## src/rtl/product_accumulator.sv

```systemverilog
// product_accumulator
//
// Downstream stage of the shift-and-add multiplier. Each accepted beat adds
// one unsigned product into a running accumulator. After LEN products the
// completed dot-product sum moves into a one-entry output register. That
// register is drained through a valid/ready handshake.
//
// Build option:
//    PRODUCT_ACC_SATURATE_EN  defined   -> an overflowing add clamps to 2^AW-1
//                             undefined -> an overflowing add wraps modulo 2^AW
//    Both builds set the per-vector overflow flag. The ports and the timing
//    are the same in both builds.
//
// Parameters:
//    PW   product width
//    AW   accumulator / result width (AW >= PW)
//    LEN  products per vector (1..2^CW)
//    CW   beat counter width
//
// Ports:
//    clk        rising-edge clock
//    rst        asynchronous, active-high reset
//    clr        synchronous abort of the vector in progress
//    in_valid   in_prod is valid this cycle
//    in_ready   a beat is accepted this cycle (combinational)
//    in_prod    unsigned product from the multiplier
//    out_valid  out_sum/out_ovf hold a completed vector
//    out_ready  consumer takes the result this cycle
//    out_sum    completed vector sum
//    out_ovf    overflow occurred somewhere in that vector
//    busy       a partial vector is in progress

module product_accumulator #(
   parameter int PW  = 16,
   parameter int AW  = 24,
   parameter int LEN = 8,
   parameter int CW  = 4
) (
   input  logic          clk,
   input  logic          rst,
   input  logic          clr,
   input  logic          in_valid,
   output logic          in_ready,
   input  logic [PW-1:0] in_prod,
   output logic          out_valid,
   input  logic          out_ready,
   output logic [AW-1:0] out_sum,
   output logic          out_ovf,
   output logic          busy
);

   logic [AW-1:0] acc;
   logic [CW-1:0] cnt;
   logic          vovf;

   logic          last_beat;
   logic          accept;
   logic [AW:0]   add_ext;
   logic [AW-1:0] add_sum;
   logic          add_ovf;

   // The beat that completes a vector is the one seen while the counter
   // sits at LEN-1. With LEN=1 every beat is the last one.
   assign last_beat = (cnt == CW'(LEN - 1));

   // Only the final beat has to wait for room in the output register.
   // Earlier beats only touch the accumulator, so they can go ahead while a
   // result is still pending. Draining the register in the same cycle
   // frees the slot, so the final beat does not create a bubble.
   assign in_ready = !clr && !(last_beat && out_valid && !out_ready);
   assign accept   = in_valid && in_ready;

   assign busy = (cnt != '0);

   // The product is zero-extended, and the add is one bit wider than the
   // accumulator so the carry out of bit AW-1 marks an overflow.
   assign add_ext = {1'b0, acc} + (AW + 1)'(in_prod);
   assign add_ovf = add_ext[AW];

   // Saturating build: once the sum has clamped at all-ones, any further
   // non-zero product carries out again, so the vector stays clamped.
`ifdef PRODUCT_ACC_SATURATE_EN
   assign add_sum = add_ovf ? {AW{1'b1}} : add_ext[AW-1:0];
`else
   assign add_sum = add_ext[AW-1:0];
`endif

   // Accumulator, beat counter and per-vector overflow flag.
   // clr drops the partial vector and leaves any pending result alone.
   // The final beat hands its sum to the output register and clears the
   // accumulator for the next vector.
   always_ff @(posedge clk or posedge rst) begin
      if (rst) begin
         acc  <= '0;
         cnt  <= '0;
         vovf <= 1'b0;
      end else if (clr) begin
         acc  <= '0;
         cnt  <= '0;
         vovf <= 1'b0;
      end else if (accept) begin
         if (last_beat) begin
            acc  <= '0;
            cnt  <= '0;
            vovf <= 1'b0;
         end else begin
            acc  <= add_sum;
            cnt  <= cnt + CW'(1);
            vovf <= vovf | add_ovf;
         end
      end
   end

   // One-entry output register. A drain clears out_valid, but a final beat
   // accepted in the same cycle takes priority: it reloads the register and
   // keeps out_valid high. clr is ignored here so a pending result is kept.
   always_ff @(posedge clk or posedge rst) begin
      if (rst) begin
         out_valid <= 1'b0;
         out_sum   <= '0;
         out_ovf   <= 1'b0;
      end else begin
         if (out_valid && out_ready) begin
            out_valid <= 1'b0;
         end
         if (accept && last_beat) begin
            out_valid <= 1'b1;
            out_sum   <= add_sum;
            out_ovf   <= vovf | add_ovf;
         end
      end
   end

endmodule
```

## config.mk

```make
export PLATFORM = asap7
export DESIGN_NAME = product_accumulator
export DESIGN_NICKNAME = d
export VERILOG_FILES = /design/src/rtl/product_accumulator.sv
export SDC_FILE = /design/constraint.sdc
export NUM_CORES = 1
export LEC_CHECK = 0
export ABC_CLOCK_PERIOD_IN_PS = 270
export CORE_ASPECT_RATIO = 1.5
export CORE_MARGIN = 1.2
export CORE_UTILIZATION = 51
export CORNER = BC
export CTS_CLUSTER_SIZE = 12
export DETAILED_ROUTE_END_ITERATION = 16
export DONT_BUFFER_PORTS = 1
export HOLD_SLACK_MARGIN = 5.0
export PLACE_DENSITY_LB_ADDON = 0.05
export SETUP_SLACK_MARGIN = 20.0
export SLEW_MARGIN = 30
export SYNTH_ARGS = -nofsm -noshare
export SYNTH_HDL_FRONTEND = slang
export SYNTH_SLANG_ARGS = --single-unit
```

## constraint.sdc

```tcl
# times in ps, capacitances in fF
create_clock -name clk -period 270 [get_ports clk]
set_input_delay 81 -clock clk [delete_from_list [all_inputs] [get_ports clk]]
set_output_delay 81 -clock clk [all_outputs]
set_load 0.5 [all_outputs]
```

==> results of run 1 <==
==> state kept, by name (all words and copies together), names as in the netlist <==
register   cells
acc           24
out_sum       24
cnt            4
out_ovf        1
out_valid      1
vovf           1
==> placed cells by master (no fill, tap or decap), drive strengths merged, types with 5 or more instances in the layout <==
cell type / Yosys / final
OR3: 11 / 11
TIEHI: 1 / 55
AND3: 16 / 16
NAND2: 15 / 15
OA211: 11 / 11
AND2: 41 / 41
MAJ: 6 / 6
AO32: 9 / 9
XNOR2: 35 / 35
XOR2: 7 / 7
OR4: 5 / 5
AO22: 5 / 5
INV: 67 / 69
OAI21: 15 / 15
AOI21: 8 / 8
OR2: 7 / 7
AO21: 46 / 46
NOR2: 6 / 6
DFFASRHQN: 55 / 55
OA21: 16 / 16
BUF: 12 / 51
AND4: 7 / 7
==> through the flow <==
step                setup slack (ps)  total power [W]
finish                          7.08          0.00103
global route                   0.709          0.00106
CTS                             7.35          0.00102
detailed placement             -13.9         0.000821
global placement               -12.3         0.000818
floorplan                      -16.4         0.000738
==> cell type report <==
cell class | instances | share of cell area, %
Multi-Input combinational cell | 281 | 47.9
Clock buffer | 6 | 1.13
Tap cell | 92 | 4.09
Inverter | 67 | 4.67
Clock inverter | 2 | 0.267
Tie cell | 55 | 3.67
Timing Repair Buffer | 45 | 6.45
Sequential cell | 55 | 31.8
==> timing repair <==
item | in CTS | in global routing
pin swaps | 15 | 15
setup buffers | 12 | 9
gates resized for setup | 2 | 2
setup endpoints to repair | 27 | 26
endpoints found under the hold margin | 0 | 0
==> metal layers <==
| metal | wire [um] | GRT usage [%] | up-vias |
|---|---|---|---|
| M7 | 0 | 0 | - |
| M1 | - | - | 1528 |
| M6 | 0 | 0 | 0 |
| M4 | 101 | 2.40 | 41 |
| M5 | 44 | 2.22 | 0 |
| M3 | 651 | 20.7 | 210 |
| M2 | 400 | 17.1 | 2309 |
==> report_power, final <==
| group | switching, W | total [W] | internal, W |
|---|---|---|---|
| sequential | 0.0000344 | 0.000283 | 0.000249 |
| combinational | 0.000250 | 0.000567 | 0.000318 |
| clock | 0.000103 | 0.000178 | 0.0000748 |
| total | 0.000387 | 0.00103 | 0.000641 |
==> logic make-up (layout without fill, tap and decap cells) <==
family / after synthesis / count (layout) / share of synthesized area [%]
compound gates: 122 / 122 / 23.9
xor+xnor: 42 / 42 / 12.1
fa+ha+maj: 7 / 7 / 1.77
buf+inv: 79 / 120 / 7.00
flops: 55 / 55 / 37.2
other cells: 1 / 55 / 0.0781
simple gates: 110 / 110 / 17.9
==> final timing paths <==
| path | end | slack [ps] | start |
|---|---|---|---|
| worst max register to register | acc[14] | 7 | acc[0] |
| worst min register to register | vovf | 40 | vovf |
| worst min-delay path | out_valid | 26 | out_ready |
| min in group asynchronous | out_sum[1] | 55 | rst |
| max in group asynchronous | acc[11] | 178 | rst |
| worst max-delay path | acc[14] | 7 | acc[0] |
==> Yosys cell counts (3+ instances only) <==
| library cell | number |
|---|---|
| AND2x2 | 40 |
| AND3x1 | 16 |
| AND4x1 | 7 |
| AO21x1 | 42 |
| AO21x2 | 4 |
| AO22x1 | 5 |
| AO32x1 | 9 |
| AOI21x1 | 8 |
| BUFx2 | 12 |
| DFFASRHQNx1 | 55 |
| INVx1 | 63 |
| MAJx2 | 6 |
| NAND2x1 | 15 |
| NOR2x1 | 6 |
| OA211x2 | 11 |
| OA21x2 | 16 |
| OAI21x1 | 15 |
| OAI22x1 | 3 |
| OR2x2 | 6 |
| OR3x1 | 11 |
| OR4x1 | 5 |
| XNOR2x1 | 3 |
| XNOR2x2 | 32 |
| XOR2x2 | 7 |
==> worst max-delay path, delay by kind of cell, from the launching register on <==
kind                     cells  cell delay (ps)
AO/OA/AOI/OAI                4               77
XOR/XNOR                     1               25
adder cells (fa/ha/maj)      3               60
buffers and inverters        2               21
flip-flops                   1               49
AND/OR/NAND/NOR              1               15
==> impl_metrics.yaml, run 1 <==
layout:
  fill_cells: 614
  drive_gt1_share_pct: 37.6
  layout-area-overhead-vs-synth_pct: 17.0
  fin_nets: 532
  n_antenna_cell: 0
  final_area_um2: 65.6
  final_util_pct: 62.3
  layoutNonFillerInstCount: 603
  regArea_um2: 20.8
  multi_input_area_um2: 31.4
worst_setup_path:
  cp_data_arrival_time_ps: 295
  path_class: "reg2reg"
  cp_max_fo: 4
  r2r_cells: 11
  worstPathRequired_ps: 302
  crit_chain: "INVx2 -> AND2x4 -> FAx1 -> INVx1 -> MAJx2 -> MAJx2 -> AO21x2 -> AO21x2 -> AO21x1 -> XOR2x2 -> AO32x1"
  slowest_stage: "DFFASRHQNx1"
  cp_slowest_stage_delay_ps: 49
  end_kind: "register"
  cp-start-kind: "register"
global_routing:
  grt_pass1_wl_um: 1890
  grt_max_degree: 56
  grt_pass1_vias: 3736
  grt_usage_pct: 8.83
  grt-ovfl-total: 0
timing:
  slew_headroom_pct: 55.7
  hold_viol: 0
  clock.fmax_mhz: 3800
  timing.hold.ws_ps: 26.2
  rsz0062_at_grt: "true"
  tightest_slew_ps: 142
  finalSetupViolCount: 0
  final.min_clock_period_ps: 263
  slew_viol_final: 0
  finalSetupTns_ps: 0
  period_share_pct: 97.4
  skew_ps: 4.31
min_path:
  min_path_cells: 1
  hp-class: "in2reg"
power_and_ir_drop:
  ir_drop_mv: 4.74
  power_per_cell_area_nw_per_um2: 15700
  p_leak_nw: 38.8
floorplanning:
  rows: 46
  pin_count: 49
  die_h_um: 15.2
  coreArea_um2: 105
  die_area_um2: 167
  chipWidth_um: 11.0
  start_util_pct: 53.2
clocking:
  cts_buffers: 5
  ctsHoldBuffers: 0
  clkTransAtPathRegs_ps: 24
  clk_latency_ps: 46
  cts.sinks: 55
  cts_tree: "done"
  cts_max_path_buffers: 2
  cts-root-buf: "BUFx4"
  h-tree-depth: 2
detailed_routing:
  drt_wl_total_um: 1200
  dr.pass1.iters: 4
  drc: 0
  wl_per_cell_um: 1.99
  vias_per_cell: 6.78
  num_vias: 4088
  drt_iter0_drc: 83
  ant_nets: 0
synth:
  async_flop_share_pct: 100
  yosysWarnings: 1
  syn_inst: 416
  yosys.area.top_type_share_pct: 37.2
  synthTopCellsByArea: "DFFASRHQNx1 37%, XNOR2x2 9.2%, AO21x1 6.6%"
  synth_seq_cells: 55
  synth_largest_area_cell: "DFFASRHQNx1"
  synth_top_flop_cell: "DFFASRHQNx1"
  postSynthAreaPerCell_um2: 0.135
  yosysSeqAreaShare_pct: 37.2
  netlist_area_um2: 56.0
  ys_types: 39
placed_design:
  post_dp_cell_area_um2: 62.5
  portBuffers: 0
  dpl.cell_count: 574
  gp_congestion: 0.576
  dp_hpwl_um: 919
job:
  max_cap_violations: 0
outcome:
  status: "finished, final reports clean"
Power figures use the tool's default switching activity.
==> run 2, diff against run 1 <==
--- a/config.mk
+++ b/config.mk
@@ -15,6 +15,7 @@
 export DONT_BUFFER_PORTS = 1
 export HOLD_SLACK_MARGIN = 5.0
 export PLACE_DENSITY_LB_ADDON = 0.05
+export REMOVE_ABC_BUFFERS = 1
 export SETUP_SLACK_MARGIN = 20.0
 export SLEW_MARGIN = 30
 export SYNTH_ARGS = -nofsm -noshare
==> impl_metrics.yaml, run 2 (same netlist as run 1, synthesis figures left out) <==
worst_setup_path:
  reg2reg_slack_ps: 4
  cp-start-kind: "register"
  reg2reg_to: "out_sum[21]"
  r2r-start: "acc[0]"
  cp_max_fo: 3
  crit_chain: "INVx1 -> BUFx3 -> BUFx6f -> AO222x2 -> OA211x2 -> BUFx3 -> AND3x1 -> OA33x2 -> AO32x1 -> XNOR2x1 -> OA21x2"
  end_kind: "register"
  worstPathRequired_ps: 303
  crit_top_cell: "BUFx3"
  slowest_stage: "DFFASRHQNx1"
  cp_slowest_stage_delay_ps: 46
  timing.critical_path.buf_inv: 4
  r2r_cells: 11
  crit_family: "compound AO/OA/AOI/OAI gates"
  path_class: "reg2reg"
  cp_data_arrival_time_ps: 299
placed_design:
  pre_cts_ws_ps: -29.4
  portBuffers: 0
  post_dp_cell_area_um2: 62.9
  dp_hpwl_um: 894
  gp_congestion: 0.568
clocking:
  h-tree-depth: 2
  cts.sinks: 55
  cts_buffers: 5
  cts_max_path_buffers: 2
  cts-root-buf: "BUFx4"
  cts_tree: "done"
  clk_latency_ps: 44
  clkTransAtPathRegs_ps: 22
floorplanning:
  start_util_pct: 53.2
  chipWidth_um: 11.0
  pin_count: 49
  rows: 46
  coreArea_um2: 105
  die_h_um: 15.2
  die_area_um2: 167
detailed_routing:
  wl_m4_um: 94
  drt_wl_total_um: 1170
  drt_iter0_drc: 76
  dr.pass1.iters: 2
  ant_nets: 0
  top_layer_used: "M5"
  vias_per_cell: 6.78
  drc: 0
  num_vias: 4052
  wl_m2_um: 364
  wl_per_cell_um: 1.96
  dr_wl_m3_um: 661
power_and_ir_drop:
  p_int_w: 0.000647
  pwr-share-clk_pct: 17.3
  switchingPower_w: 0.000374
  p_seq_share_pct: 27.7
  pwr-share-comb_pct: 55.0
  swShare_pct: 36.6
  ir_drop_mv: 4.26
  power_per_cell_area_nw_per_um2: 15700
  p_leak_nw: 37.8
layout:
  n_antenna_cell: 0
  multi_input_area_um2: 31.3
  layout_commonest_cell: "INVx1"
  regArea_um2: 20.8
  final_area_um2: 65.0
  drive_gt1_share_pct: 36.6
  fill_cells: 604
  fin_nets: 527
  top_regs: "acc x24, out_sum x24, cnt x4"
  layout-area-overhead-vs-synth_pct: 16.1
  final_cell_mix: "63 x INVx1, 55 x DFFASRHQNx1, 55 x TIEHIx1, 40 x AND2x2, 39 x AO21x1"
global_routing:
  grt_usage_pct: 8.79
  grt_pass1_wl_um: 1890
  grt_max_degree: 56
  grt-ovfl-total: 0
  grt_pass1_vias: 3846
timing:
  clock.fmax_mhz: 3760
  hold_viol: 0
  slew_headroom_pct: 58.2
  slew_viol_final: 0
  finalSetupViolCount: 0
  final.min_clock_period_ps: 266
  skew_ps: 3.29
  rsz0062_at_grt: "true"
  fin_ws_ps: 3.99
  period_share_pct: 98.5
  tightest_slew_ps: 134
job:
  max_cap_violations: 0
min_path:
  hp-class: "in2reg"
  min_path_cells: 1
  min_to: "out_valid"
  hp-start: "out_ready"
outcome:
  status: "finished, final reports clean"
==> run 2: cell count changes in the layout (fill, tap and decap cells not counted), sizes merged <==
cell | before | now
INV | 69 | 67
BUF | 51 | 48
==> run 2: how the worst max path moves through the flow <==
stage	start	endpoint	slack [ps]	cells past startpoint
2_1_floorplan	in_prod[0]	out_sum[18]	-29	10
3_3_place_gp	in_prod[0]	out_sum[18]	-25	10
3_5_place_dp	in_prod[0]	out_sum[18]	-29	10
4_1_cts	acc[0]	acc[14]	4	11
5_1_grt	acc[0]	acc[14]	-7	11
6_report	acc[0]	out_sum[21]	4	11
==> run 2: what timing repair did <==
action	4_1_cts	5_1_grt
endpoints found under the setup margin	23	27
endpoints found under the hold margin	0	0
setup buffers	8	3
pin swaps	16	23
hold buffers	0	0
gates resized for setup	4	3
==> run 2: cell type report <==
class                      count  area share, %
sequential                    55           32.1
tap                           92           4.12
tie                           55           3.70
multi-input combinational    281           48.2
timing repair buffer          40           5.83
inverter                      67           4.69
clock buffer                   8           1.43
==> run 2: power by group through the flow <==
| stage | sequential, W | combinational [W] | clock [W] |
|---|---|---|---|
| floorplan | 0.000291 | 0.000443 | 0 |
| global placement | 0.000291 | 0.000528 | 0 |
| detailed placement | 0.000292 | 0.000532 | 0 |
| CTS | 0.000284 | 0.000551 | 0.000181 |
| global route | 0.000286 | 0.000583 | 0.000187 |
| finish | 0.000283 | 0.000562 | 0.000177 |
==> run 2: layer usage <==
layer / GRT usage (%) / up-vias
M1: - / 1518
M5: 2.87 / 0
M4: 2.35 / 41
M2: 16.0 / 2286
M7: 0 / -
M3: 21.0 / 207
M6: 0 / 0
==> run 2: stage by stage <==
step / setup TNS (ps) / total power, W / hold slack, ps / instances / utilization, %
after floorplan: -270 / 0.000734 / 38.0 / 458 / -
after global placement: -331 / 0.000819 / 39.4 / 579 / 59.7
after detailed placement: -382 / 0.000823 / 39.8 / 579 / 59.7
after CTS: 0 / 0.00102 / 26.1 / 595 / 61.4
after global routing: -26.2 / 0.00106 / 25.2 / 598 / 61.8
final: 0 / 0.00102 / 27.6 / 598 / 61.8
